`src/rtl/alarm_game_pkg.sv`:
```
// Shared types and constants for the alarm dismissal mini-game.
package alarm_game_pkg;

   typedef enum logic [2:0] {
      IDLE,
      RING,
      ARM,
      SHOW,
      DONE
   } state_e;

   localparam logic [15:0] LFSR_TAPS = 16'hB400;

   localparam int unsigned ROUND_W = 4;
   localparam int unsigned SEC_W   = 6;
   localparam int unsigned FAIL_W  = 8;

   // Fibonacci step: taps 16,14,13,11 map to bits 15,13,12,10, shifting toward the MSB.
   function automatic logic [15:0] lfsr_step(input logic [15:0] s);
      return {s[14:0], ^(s & LFSR_TAPS)};
   endfunction

endpackage

```
`src/rtl/alarm_dismiss_game_if.sv`:
```
// Game control/status bundle between the alarm logic and the dismissal game.
interface alarm_dismiss_game_if #(
   parameter int unsigned NUM_SW = 10
);
   import alarm_game_pkg::*;

   logic                 alarm_trig;
   logic                 alarm_en;
   logic                 start;
   logic [NUM_SW-1:0]    sw;
   logic                 ringing;
   logic [NUM_SW-1:0]    target_led;
   logic [ROUND_W-1:0]   round_idx;
   logic [SEC_W-1:0]     sec_left;
   logic                 dismissed;
   logic [FAIL_W-1:0]    fail_cnt;

   modport master (
      output alarm_trig, alarm_en, start, sw,
      input  ringing, target_led, round_idx, sec_left, dismissed, fail_cnt
   );

   modport slave (
      input  alarm_trig, alarm_en, start, sw,
      output ringing, target_led, round_idx, sec_left, dismissed, fail_cnt
   );

endinterface

```
`src/rtl/lfsr16.sv`:
```
// Free-running 16-bit Fibonacci LFSR used to pick game targets.
module lfsr16
   import alarm_game_pkg::*;
#(
   parameter logic [15:0] SEED = 16'hACE1
) (
   input  logic        clk_osc,
   input  logic        rst,
   output logic [15:0] state
);

   always_ff @(posedge clk_osc) begin
      if (rst) state <= SEED;
      else     state <= lfsr_step(state);
   end

endmodule

```
`src/rtl/alarm_dismiss_game.sv`:
```
// Alarm dismissal game: keeps the alarm ringing until ROUNDS random switch targets
// are hit in a row, each within TIMEOUT_SEC seconds.
module alarm_dismiss_game
   import alarm_game_pkg::*;
#(
   parameter int unsigned NUM_SW        = 10,
   parameter int unsigned ROUNDS        = 3,
   parameter int unsigned TICKS_PER_SEC = 1000,
   parameter int unsigned TIMEOUT_SEC   = 5,
   parameter logic [15:0] LFSR_SEED     = 16'hACE1
) (
   input  logic                clk_osc,
   input  logic                rst,
   alarm_dismiss_game_if.slave bus
);

   localparam int unsigned TGT_W = (NUM_SW > 1) ? $clog2(NUM_SW) : 1;
   localparam int unsigned PRE_W = (TICKS_PER_SEC > 1) ? $clog2(TICKS_PER_SEC) : 1;

   state_e             state, state_nxt;
   logic [15:0]        lfsr;
   logic               start_q;
   logic [PRE_W-1:0]   pre_cnt, pre_nxt;
   logic [TGT_W-1:0]   tgt, tgt_nxt, pick;
   logic               tgt_vld, tgt_vld_nxt;
   logic [ROUND_W-1:0] round_q, round_nxt;
   logic [SEC_W-1:0]   sec_q, sec_nxt;
   logic [FAIL_W-1:0]  fail_q, fail_nxt;
   logic               ringing_q, ringing_nxt;
   logic [NUM_SW-1:0]  led_q, led_nxt;
   logic               dismissed_q, dismissed_nxt;
   logic [15:0]        cand;
   logic [NUM_SW-1:0]  tgt_oh;
   logic               start_rise, wrap, timeout;

   lfsr16 #(.SEED(LFSR_SEED)) u_lfsr (
      .clk_osc (clk_osc),
      .rst     (rst),
      .state   (lfsr)
   );

   assign start_rise = bus.start & ~start_q;
   assign tgt_oh     = NUM_SW'(1) << tgt;
   assign wrap       = (pre_cnt == PRE_W'(TICKS_PER_SEC - 1));
   assign timeout    = wrap && (sec_q <= SEC_W'(1));

   // Next target: LFSR modulo switch count, bumped by one if it repeats the last target.
   always_comb begin
      cand = lfsr % 16'(NUM_SW);
      if (tgt_vld && (cand == 16'(tgt))) cand = (cand + 16'd1) % 16'(NUM_SW);
      pick = TGT_W'(cand);
   end

   always_comb begin
      state_nxt     = state;
      pre_nxt       = pre_cnt;
      tgt_nxt       = tgt;
      tgt_vld_nxt   = tgt_vld;
      round_nxt     = round_q;
      sec_nxt       = sec_q;
      fail_nxt      = fail_q;
      dismissed_nxt = 1'b0;
      ringing_nxt   = 1'b0;
      led_nxt       = '0;

      case (state)
         IDLE: begin
            round_nxt = '0;
            sec_nxt   = '0;
            if (bus.alarm_trig) state_nxt = RING;
         end
         RING: begin
            round_nxt = '0;
            if (start_rise) state_nxt = ARM;
         end
         ARM: begin
            if (bus.sw == '0) begin
               tgt_nxt     = pick;
               tgt_vld_nxt = 1'b1;
               sec_nxt     = SEC_W'(TIMEOUT_SEC);
               pre_nxt     = '0;
               state_nxt   = SHOW;
            end
         end
         SHOW: begin
            pre_nxt = wrap ? '0 : pre_cnt + PRE_W'(1);
            if (wrap) sec_nxt = sec_q - SEC_W'(1);
            // Correct match wins over a wrong switch, which wins over timeout.
            if (bus.sw == tgt_oh) begin
               round_nxt = round_q + ROUND_W'(1);
               state_nxt = (round_nxt == ROUND_W'(ROUNDS)) ? DONE : ARM;
            end else if ((bus.sw != '0) || timeout) begin
               if (fail_q != '1) fail_nxt = fail_q + FAIL_W'(1);
               round_nxt = '0;
               sec_nxt   = '0;
               state_nxt = RING;
            end
         end
         DONE: begin
            dismissed_nxt = 1'b1;
            round_nxt     = '0;
            state_nxt     = IDLE;
         end
         default: state_nxt = IDLE;
      endcase

      // Turning the alarm off abandons the game silently from any state.
      if (!bus.alarm_en) begin
         state_nxt     = IDLE;
         tgt_nxt       = tgt;
         tgt_vld_nxt   = tgt_vld;
         round_nxt     = '0;
         sec_nxt       = '0;
         dismissed_nxt = 1'b0;
      end

      ringing_nxt = (state_nxt == RING) || (state_nxt == ARM) || (state_nxt == SHOW);
      led_nxt     = (state_nxt == SHOW) ? (NUM_SW'(1) << tgt_nxt) : '0;
   end

   always_ff @(posedge clk_osc) begin
      if (rst) begin
         state       <= IDLE;
         start_q     <= 1'b0;
         pre_cnt     <= '0;
         tgt         <= '0;
         tgt_vld     <= 1'b0;
         round_q     <= '0;
         sec_q       <= '0;
         fail_q      <= '0;
         ringing_q   <= 1'b0;
         led_q       <= '0;
         dismissed_q <= 1'b0;
      end else begin
         state       <= state_nxt;
         start_q     <= bus.start;
         pre_cnt     <= pre_nxt;
         tgt         <= tgt_nxt;
         tgt_vld     <= tgt_vld_nxt;
         round_q     <= round_nxt;
         sec_q       <= sec_nxt;
         fail_q      <= fail_nxt;
         ringing_q   <= ringing_nxt;
         led_q       <= led_nxt;
         dismissed_q <= dismissed_nxt;
      end
   end

   assign bus.ringing    = ringing_q;
   assign bus.target_led = led_q;
   assign bus.round_idx  = round_q;
   assign bus.sec_left   = sec_q;
   assign bus.dismissed  = dismissed_q;
   assign bus.fail_cnt   = fail_q;

endmodule

```
`src/flat_wrapper.sv`:
```
// flat-port wrapper written by rule: the top's interface ports become plain ports
module alarm_dismiss_game_flat import alarm_game_pkg::*;
#(
   parameter int unsigned NUM_SW        = 10,
   parameter int unsigned ROUNDS        = 3,
   parameter int unsigned TICKS_PER_SEC = 1000,
   parameter int unsigned TIMEOUT_SEC   = 5,
   parameter logic [15:0] LFSR_SEED     = 16'hACE1
)
  (clk_osc, rst, bus_alarm_trig, bus_alarm_en, bus_start, bus_sw, bus_ringing, bus_target_led, bus_round_idx, bus_sec_left, bus_dismissed, bus_fail_cnt);
  alarm_dismiss_game_if #(.NUM_SW(NUM_SW)) bus_i ();
  input  logic clk_osc;
  input  logic rst;
  input wire logic [$bits(bus_i.alarm_trig)-1:0] bus_alarm_trig;
  input wire logic [$bits(bus_i.alarm_en)-1:0] bus_alarm_en;
  input wire logic [$bits(bus_i.start)-1:0] bus_start;
  input wire logic [$bits(bus_i.sw)-1:0] bus_sw;
  output wire logic [$bits(bus_i.ringing)-1:0] bus_ringing;
  output wire logic [$bits(bus_i.target_led)-1:0] bus_target_led;
  output wire logic [$bits(bus_i.round_idx)-1:0] bus_round_idx;
  output wire logic [$bits(bus_i.sec_left)-1:0] bus_sec_left;
  output wire logic [$bits(bus_i.dismissed)-1:0] bus_dismissed;
  output wire logic [$bits(bus_i.fail_cnt)-1:0] bus_fail_cnt;
  assign bus_i.alarm_trig = bus_alarm_trig;
  assign bus_i.alarm_en = bus_alarm_en;
  assign bus_i.start = bus_start;
  assign bus_i.sw = bus_sw;
  assign bus_ringing = bus_i.ringing;
  assign bus_target_led = bus_i.target_led;
  assign bus_round_idx = bus_i.round_idx;
  assign bus_sec_left = bus_i.sec_left;
  assign bus_dismissed = bus_i.dismissed;
  assign bus_fail_cnt = bus_i.fail_cnt;
  alarm_dismiss_game #(.NUM_SW(NUM_SW), .ROUNDS(ROUNDS), .TICKS_PER_SEC(TICKS_PER_SEC), .TIMEOUT_SEC(TIMEOUT_SEC), .LFSR_SEED(LFSR_SEED)) u_core (.clk_osc(clk_osc), .rst(rst), .bus(bus_i));
endmodule
```
`config.mk`:
```
export PLATFORM = ihp-sg13g2
export DESIGN_NAME = alarm_dismiss_game_flat
export DESIGN_NICKNAME = d
export VERILOG_FILES = /design/src/rtl/alarm_game_pkg.sv /design/src/rtl/alarm_dismiss_game_if.sv /design/src/rtl/lfsr16.sv /design/src/rtl/alarm_dismiss_game.sv /design/src/flat_wrapper.sv
export SDC_FILE = /design/constraint.sdc
export NUM_CORES = 1
export LEC_CHECK = 0
export ABC_CLOCK_PERIOD_IN_PS = 3200
export BUFFER_PORTS_ARGS = -buffer_cell sg13g2_buf_2
export CORE_UTILIZATION = 57
export CTS_BUF_LIST = sg13g2_buf_4 sg13g2_buf_8
export DETAILED_ROUTE_END_ITERATION = 7
export PLACE_DENSITY = 0.81
export RECOVER_POWER = 50
export SLEW_MARGIN = 10
export SYNTH_ARGS = -nofsm -noshare
export SYNTH_HDL_FRONTEND = slang
export SYNTH_SLANG_ARGS = --single-unit
export TNS_END_PERCENT = 30
```
`constraint.sdc`:
```
create_clock -name clk_osc -period 3.2 [get_ports clk_osc]
set_input_delay 0.48 -clock clk_osc [delete_from_list [all_inputs] [get_ports clk_osc]]
set_output_delay 0.48 -clock clk_osc [all_outputs]
set_load 0.005 [all_outputs]
```
# After elaboration in Yosys (flattened, before gate mapping)
# Cells that the tools add are included.
[word_totals] output_inout_bits=30 register_bits=65 wordCells=85
[classes] n_div=2 n_shift=2 n_eq_ne=14 add_sub_neg=5 n_bitwise=5 n_lt_le_gt_ge=1 n_reduce_logical=20 n_mux=24
[op_table] operator="$mod A16 B4 Y16 const B" count=2
[op_table] operator="$mux W4" count=6
[op_table] operator="$mux W6" count=4
[op_table] operator="$mux W3" count=7
[op_table] operator="$mux W10" count=2
[op_table] operator="$pmux W10 S2" count=1
[op_table] operator="$shl A1 B4 Y10 const A" count=2
[op_table] operator="$pmux W6 S3" count=1
[op_table] operator="$add A16 B1 Y16 const B" count=1
[op_table] operator="$eq A16 B4 Y1" count=1
[op_table] operator="$reduce_xor A16 Y1" count=1
[op_table] operator="$eq A3 B2 Y1 const B" count=4
[op_table] operator="$pmux W3 S4" count=1
[op_table] operator="$add A10 B1 Y10 const B" count=1
[op_table] operator="$eq A10 B10 Y1" count=1
[op_table] operator="$eq A10 B10 Y1 const B" count=1
[op_table] operator="$logic_not A10 Y1" count=1
[op_table] operator="$reduce_bool A10 Y1" count=1
[op_table] operator="$add A8 B1 Y8 const B" count=1
[op_table] operator="$ne A8 B8 Y1 const B" count=1
[op_table] operator="$pmux W4 S2" count=1
[op_table] operator="$eq A3 B1 Y1 const B" count=2
[op_table] operator="$le A6 B1 Y1 const B" count=1
[op_table] operator="$reduce_and A2 Y1" count=3
[op_table] operator="18 further kinds" count=26

# Logic depth before layout (Yosys ltp)
# Gate-level depths: netlist of the first run.
[logic_depth] word_depth=10 ltp_mapped=26 depth_no_buf=18

# Hierarchy
# Synthesis of the first run repeated with hierarchy kept, for this count alone.
[unflattened] hier_cells=768 area_unflattened_um2=10059.8
[modules_own_cells] mod="alarm_dismiss_game" area_per_inst_um2=9065.5 n_inst=1 cells_each=731
[modules_own_cells] mod="lfsr16" area_per_inst_um2=994.3 n_inst=1 cells_each=37

# Worst setup path after synthesis of the first run
# OpenSTA, ideal clock, no wires.
[synth_path] kind="reg-to-reg" from="register u_core.u_lfsr.state[12]" to="register u_core.led_q[0] (netlist: u_core.bus.target_led[0])" n_path_buf=6 path_slack_ns=-0.052 path_stages_with_launch=25 setup_time_ns=0.120 required_time_ns=3.080 period_less_slack_ns=3.252 arrival_ns=3.131 path_cell_list="dfrbpq_1 > xnor2_1 > mux2_1 > a221oi_1 > mux2_2 > buf_8 > and4_1 > buf_8 > a221oi_1 > o21ai_1 > buf_4 > a21o_1 > buf_4 > o21ai_1 > a22oi_1 > buf_4 > nor3_1 > nor4_2 > a21o_1 > buf_2 > nand3_1 > a221oi_1 > a21oi_2 > a221oi_1 > and4_1"
[synth_via] elab_chain_cells=8
[synth_rtl] item="start, declared" line_no="lfsr16.sv:9" text="output logic [15:0] state"
[synth_rtl] item="start signal, assigned" line_no="lfsr16.sv:14" text="else state <= lfsr_step(state);"
[synth_rtl] item="$mod A16 B4 Y16 (*)" line_no="alarm_dismiss_game.sv:49" text="cand = lfsr % 16'(NUM_SW);"
[synth_rtl] item="$add A16 B1 Y16 / $eq A16 B4 Y1 (equally long branches)" line_no="alarm_dismiss_game.sv:50" text="if (tgt_vld && (cand == 16'(tgt))) cand = (cand + 16'd1) % 16'(NUM_SW);"
[synth_rtl] item="$mod A16 B4 Y16 / $logic_and A1 B1 Y1 (equally long branches)" line_no="alarm_dismiss_game.sv:50"
[synth_rtl] item="$mux W4 (*)" line_no="alarm_dismiss_game.sv:50"
[synth_rtl] item="$mux W4 (*)" line_no="alarm_dismiss_game.sv:77" text="if (bus.sw == '0) begin"
[synth_rtl] item="$mux W4 (*)" line_no="alarm_dismiss_game.sv:66" text="case (state)"
[synth_rtl] item="$mux W4 (*)" line_no="alarm_dismiss_game.sv:108" text="if (!bus.alarm_en) begin"
[synth_rtl] item="$shl A1 B4 Y10 (*)" line_no="alarm_dismiss_game.sv:118" text="led_nxt = (state_nxt == SHOW) ? (NUM_SW'(1) << tgt_nxt) : '0;"
[synth_rtl] item="end signal, assigned" line_no="alarm_dismiss_game.sv:144" text="led_q <= led_nxt;"
[synth_rtl] item="end, declared" line_no="alarm_dismiss_game.sv:30" text="logic [NUM_SW-1:0] led_q, led_nxt;"
# Every way passes the cells marked *; elsewhere a longest branch is shown, timed or not.
# A chain may end at the register's enable or synchronous reset.

# Worst setup path in the final report of the first run
[layout_path] from="register u_core.u_lfsr.state[10]" to="register u_core.led_q[0] (netlist: u_core.bus.target_led[0])"
# The elaborated chain is that of the path after synthesis.

==> impl_metrics.ini, run 1 <==
[final_layout]
fin_nets = 1016
finish.utilization = 0.754
finalNonFillerCells = 1014
area_delta_synth_final_pct = 26.8
final_layout_size_suffix_gt1_frac = 0.137
antennaDiodeCount = 0

[timing]
finalCriticalPeriod_ns = 3.69
slew_headroom = 0.889
setup_violations = 14
finalHoldViolations = 0
fin_setup_tns_ns = -6.14
tightest_slew_ns = 0.277
maxSlewViolCount = 0
fin_skew_ns = 0.00674
fmax_mhz = 271
rsz0062_at_grt = yes
drv_fanout = 1
finalCritPeriodShare = 1.15
final.setup.worst_slack_ns = -0.490

[logic_synthesis]
postSynthAreaPerCell_um2 = 13.4
synthCells = 716
ys_seq_area_frac = 0.331
synth.distinct_cells = 38
syn_area_um2 = 9620
ys_seq_elements = 65
ys_warn_count = 1
yosys_most_used_dff = dfrbpq_1

[routing]
wl_per_cell_um = 22.2
wl_metal3_mm = 8.45
top_layer_used = Metal4
via_count = 6360
routed_wl_mm = 22.5
metal2_length_mm = 12.1
via_per_inst = 6.27
drc = 0
ant_nets = 0
drtIter0Drc = 627
drt_pass1_iterations = 5
wl_metal4_mm = 1.91

[power_and_ir_drop]
power.internal_mw = 1.80
p_sw_frac = 0.260
p_clk_frac = 0.260
ir_drop_mv = 8.96
p_switching_mw = 0.633
power_density_nw_per_um2 = 200
p_leak_nw = 315
p_seq_frac = 0.462
p_comb_frac = 0.279

[outcome]
violations = fanout limit, setup timing
status = complete, but fails checks

[floorplanning]
rows = 33
core_area_um2 = 16200
tap_cells = 0
dieArea_um2 = 27200
die_h_um = 165
fp.dieW_um = 165
start_util = 0.595
io_pins = 45

[clock_network]
cts_root_buf = buf_4
numCtsBuffers = 17
clock_latency_ns = 0.33
clock-sinks = 65
clock_path_buffers = 2
htreeDepth = 4
cts_tree = done
clk_pin_slew_worst_paths_ns = 0.03

[worst_setup_path]
arrival_ns = 3.90
path_class = flip-flop to flip-flop
crit_required_ns = 3.41
ff2ff_path_depth = 26
cp-start-kind = flip-flop
rrSetupSlack_ns = -0.49
r2r_end = u_core.bus.target_led[0]
end_kind = flip-flop
path_max_fanout = 6
r2r-start = u_core.u_lfsr.state[10]

[place]
dpl.hpwl_mm = 16.9
dp_cells = 944
numPortBuffers = 44
gp_congestion = 0.509

[grt]
grt_pass1_vias = 5858
grt_usage = 0.112
antenna_found_initial = 0
grt_pass1_wl_mm = 36.0
overflow = 0
grt_start_max_net_pins = 17

[run]
cap_violations = 0

[min_path]
hold_depth = 2
hp-class = flip-flop to flip-flop
min_to = u_core.bus.fail_cnt[7]
min-delay-start = u_core.bus.fail_cnt[7]
stage by stage:
step / worst slack [ns] / hold slack, ns / instance area, um^2 / power (mW)
floorplan: -0.0353 / 0.279 / 10100 / 1.54
CTS: -0.297 / 0.296 / 12000 / 2.39
global route: -0.736 / 0.280 / 12200 / 2.55
global placement: -0.236 / 0.284 / 11200 / 1.69
detailed placement: -0.389 / 0.290 / 11200 / 1.72
finish: -0.490 / 0.298 / 12200 / 2.44
per-layer routing:
metal   vias up  GRT usage
Metal5        -          0
Metal4        0    0.00236
Metal3      386      0.148
Metal2     2872      0.314
Metal1     3102          -
synth_stat cells (2+ instances only):
library cell / instances / area share
xor2_1: 8 / 0.012
buf_8: 6 / 0.015
buf_1: 37 / 0.028
nand3_1: 24 / 0.023
o21ai_1: 42 / 0.040
mux2_1: 10 / 0.019
buf_2: 10 / 0.0094
nor2_1: 96 / 0.072
nor3_2: 4 / 0.0068
a22oi_1: 18 / 0.020
nor2b_1: 16 / 0.015
nor4_2: 6 / 0.014
nand2_1: 62 / 0.047
and2_1: 20 / 0.019
buf_4: 8 / 0.012
a21oi_1: 44 / 0.042
nand3b_1: 6 / 0.0079
inv_1: 26 / 0.015
or4_1: 5 / 0.0075
nor3_1: 36 / 0.034
a21o_1: 15 / 0.020
and3_1: 14 / 0.018
or3_1: 5 / 0.0066
dfrbpq_1: 65 / 0.33
xnor2_1: 17 / 0.026
nand2_2: 2 / 0.0023
a221oi_1: 26 / 0.039
and4_1: 11 / 0.017
a21oi_2: 3 / 0.0045
nand2b_1: 20 / 0.019
or2_1: 13 / 0.012
nor4_1: 18 / 0.020
nand4_1: 18 / 0.020
repair_timing:
| action | CTS | global route |
|---|---|---|
| setup endpoints to repair | 14 | 14 |
| hold buffers | 0 | 0 |
| hold endpoints to repair | 0 | 0 |
| pin swaps | 30 | 44 |
| setup buffers | 16 | 22 |
| resized for setup | 26 | 30 |
cell type report:
cell class / count / area (um^2)
clock buffers: 17 / 392
clock inverters: 15 / 81.6
fillers: 751 / 3970
inverters: 27 / 152
multi-input cells: 562 / 5870
flip-flops and latches: 65 / 3190
tie cells: 65 / 472
repair buffers: 263 / 2030
power by group through the flow:
| stage | Combinational, mW | Sequential, mW | Clock (mW) |
|---|---|---|---|
| floorplan | 0.416 | 1.12 | 0 |
| global placement | 0.558 | 1.13 | 0 |
| detailed placement | 0.582 | 1.13 | 0 |
| CTS | 0.617 | 1.12 | 0.645 |
| global route | 0.741 | 1.13 | 0.682 |
| finish | 0.679 | 1.13 | 0.634 |
layout by cell type, fill, tap and decap left out, types with 6 or more instances in the layout:
master | Yosys | routed
buf_1 | 37 | 202
nor2_1 | 96 | 94
tiehi | 1 | 65
dfrbpq_1 | 65 | 61
buf_2 | 10 | 60
nand2_1 | 62 | 56
o21ai_1 | 42 | 42
inv_1 | 26 | 41
a21oi_1 | 44 | 39
nor3_1 | 36 | 33
a221oi_1 | 26 | 26
nand3_1 | 24 | 24
nand2b_1 | 20 | 20
nand4_1 | 18 | 18
a22oi_1 | 18 | 18
nor4_2 | 6 | 17
xnor2_1 | 17 | 17
buf_8 | 6 | 17
and2_1 | 20 | 16
nor2b_1 | 16 | 15
a21o_1 | 15 | 14
or2_1 | 13 | 13
and3_1 | 14 | 12
mux2_1 | 10 | 9
and4_1 | 11 | 9
nand2_2 | 2 | 8
xor2_1 | 8 | 8
a21oi_2 | 3 | 8
nor4_1 | 18 | 7
nor3_2 | 4 | 7
nand3b_1 | 6 | 6
registers in the layout, indices dropped and copies added (netlist names):
| name | flops |
|---|---|
| u_core.bus.target_led | 10 |
| u_core.u_lfsr.state | 16 |
| u_core.bus.fail_cnt | 8 |
| u_core.bus.round_idx | 4 |
| u_core.pre_cnt | 10 |
| u_core.bus.ringing | 1 |
| u_core.bus.dismissed | 1 |
| u_core.tgt_vld | 1 |
| u_core.bus.sec_left | 6 |
| u_core.start_q | 1 |
| u_core.state | 3 |
| u_core.tgt | 4 |
critical path, stage by stage (launching register included):
cell and delay, ns:
dfrbpq_2 0.20, nor2b_2 0.14, buf_1 0.10, nor2_2 0.04
a221oi_1 0.22, buf_1 0.12, nand3_1 0.09, and4_2 0.16
a22oi_1 0.18, buf_1 0.13, and2_2 0.12, nand2_2 0.08
or4_1 0.24, buf_2 0.09, and3_2 0.12, buf_2 0.10
o21ai_1 0.11, a221oi_1 0.07, buf_2 0.13, a221oi_1 0.17
buf_1 0.11, a22oi_1 0.06, a221oi_1 0.17, buf_2 0.14
a21oi_2 0.06, a221oi_1 0.24, and4_1 0.21
worst max-delay path by stage:
stage / from / endpoint / depth (start not counted)
2_1_floorplan: u_core.u_lfsr.state[10] / u_core.bus.target_led[0] / 24
3_5_place_dp: u_core.u_lfsr.state[10] / u_core.bus.target_led[7] / 22
6_report: u_core.u_lfsr.state[10] / u_core.bus.target_led[0] / 26
3_3_place_gp: u_core.u_lfsr.state[14] / u_core.bus.target_led[7] / 21
5_1_grt: u_core.u_lfsr.state[10] / u_core.tgt[3] / 26
4_1_cts: u_core.u_lfsr.state[10] / u_core.bus.target_led[0] / 23
kinds of logic after synthesis:
family / synth area share
AOI/OAI and AO/OA: 0.165
muxes: 0.0209
DFF: 0.331
other: 0.000755
xor gates and xnor gates: 0.0377
and+or+nand+nor: 0.364
buffers and inverters: 0.0800
Note: power is estimated with default switching activity, not from simulation.
==> run 2: changes to the inputs <==
- CORE_MARGIN: unset -> 22
- CORE_UTILIZATION: 57 -> 42
- PLACE_DENSITY: 0.81 -> 0.63
==> run 2 against run 1 <==
Effect of this change: the run still ends with fanout limit, setup timing unresolved; utilization is 21 points lower; clock skew up 0.0016 ns; sequential cell count unchanged; final cell count is 1.5% lower; combinational power decreased by 1%; count of clock-buffer cells in the layout unchanged; critical path depth up 2; hold slack gained 0.00067 ns; highest routed layer unchanged.
==> impl_metrics.ini, run 2 (synthesis gave the netlist of run 1 again) <==
[worst_setup_path]
path_class = flip-flop to flip-flop
path_max_fanout = 7
crit_required_ns = 3.28
max_stage_delay_ns = 0.24
end_kind = flip-flop
path_common_cell = buf_2
arrival_ns = 3.65
cpMaxStageDelayCell = and4_2
cp-start-kind = flip-flop

[final_layout]
fin_nets = 1001
regArea_um2 = 3190
multi_input_area_um2 = 5840
final_cell_mix = buf_1, nor2_1, tiehi
finalNonFillerCells = 999
area_delta_synth_final_pct = 25.6
top_register = u_core.u_lfsr.state
largest_reg_flops = 16
antennaDiodeCount = 0
final_layout_size_suffix_gt1_frac = 0.129
fillers = 1367
final_common_cell = buf_1

[routing]
ant_nets = 0
drc = 0
via_count = 5911
via_per_inst = 5.92
drtIter0Drc = 353
drt_pass1_iterations = 4
wl_per_cell_um = 21.4
routed_wl_mm = 21.4

[power_and_ir_drop]
ir_drop_mv = 2.99
power_density_nw_per_um2 = 202
p_leak_nw = 677
p_total_mw = 2.44

[place]
numPortBuffers = 44
dpl.hpwl_mm = 16.7
dp_cells = 925
post-place-ws_ns = -0.379
gp_congestion = 0.539

[floorplanning]
rows = 39
io_pins = 45
dieArea_um2 = 38100
tap_cells = 0
fp.dieW_um = 195
start_util = 0.431
die_h_um = 195
core_area_um2 = 22300

[clock_network]
htreeDepth = 4
numCtsBuffers = 17
cts_tree = done
clock_latency_ns = 0.23
cts_root_buf = buf_8
clock-sinks = 65
clock_path_buffers = 2
cts_hold_buf = 0
clk_pin_slew_worst_paths_ns = 0.03

[timing]
finalHoldViolations = 0
drv_fanout = 1
final.setup.worst_slack_ns = -0.365
fmax_mhz = 281
setup_violations = 14
finalCritPeriodShare = 1.11
maxSlewViolCount = 0
tightest_slew_ns = 0.282
slew_headroom = 0.888
finalCriticalPeriod_ns = 3.56
rsz0062_at_grt = yes
fin_skew_ns = 0.00838

[run]
cap_violations = 0

[grt]
grt_pass1_vias = 5848
antenna_found_initial = 0
grt_start_max_net_pins = 17
grt_usage = 0.0748
overflow = 0
grt_pass1_wl_mm = 34.8

[outcome]
status = complete, but fails checks
violations = fanout limit, setup timing

[min_path]
hp-class = flip-flop to flip-flop
## run 2: cell count changes in the layout (fill, tap and decap cells not counted), sizes merged
cell / change
buf: -15
## run 2: path summary, 6_finish.rpt
kind	from	end	slack [ns]	cells after the start
worst max-delay path	u_core.u_lfsr.state[12]	u_core.bus.target_led[3]	-0.36	28
worst min-delay path	u_core.u_lfsr.state[7]	u_core.u_lfsr.state[8]	0.30	2
worst max register to register	u_core.u_lfsr.state[12]	u_core.bus.target_led[3]	-0.36	28
worst min register to register	u_core.u_lfsr.state[7]	u_core.u_lfsr.state[8]	0.30	2
## run 2: what timing repair did
item                       CTS  global route
setup endpoints to repair   14            14
hold endpoints to repair     0             0
gates resized for setup     24            17
cloned                       0             0
pin swaps                   33            24
setup buffers               28            14
## run 2: critical path, delay by kind of cell (launching register included)
kind                      cells  cell delay (ns)
buffers and inverters        10             1.07
xor gates and xnor gates      1             0.12
AOI/OAI and AO/OA             6             0.52
and+or+nand+nor               8             1.06
DFF                           1             0.21
muxes                         3             0.45
## run 2: where the power goes
part           internal (mW)  switching (mW)  total [mW]
Sequential              1.11          0.0160        1.13
Combinational          0.304           0.366       0.670
Clock                  0.400           0.242       0.642
Total                   1.81           0.624        2.44
## run 2: final cells by class
type,instances,share of cell area
clock buffer,17,0.0332
clock inverter,15,0.00676
timing repair buffer,248,0.161
inverter,27,0.0126
sequential,65,0.264
multi-input combinational,562,0.484
tie,65,0.0391
## run 2: through the flow
step	setup TNS, ns	hold slack, ns	utilization	area, um^2
6_report	-4.52	0.299	0.542	12100
5_1_grt	-8.20	0.320	0.542	12100
4_1_cts	-2.53	0.306	0.535	11900
3_5_place_dp	-4.26	0.298	0.499	11100
3_3_place_gp	-3.23	0.285	0.499	11100
2_1_floorplan	-0.109	0.279	-	10100
## run 2: metal layers
metal	up-vias	share of wire	wire, um	global-route usage
Metal1	3069	-	-	-
Metal2	2672	0.57	12300	0.203
Metal3	170	0.39	8400	0.107
Metal4	0	0.035	741	0.000463
Metal5	-	0	0	0
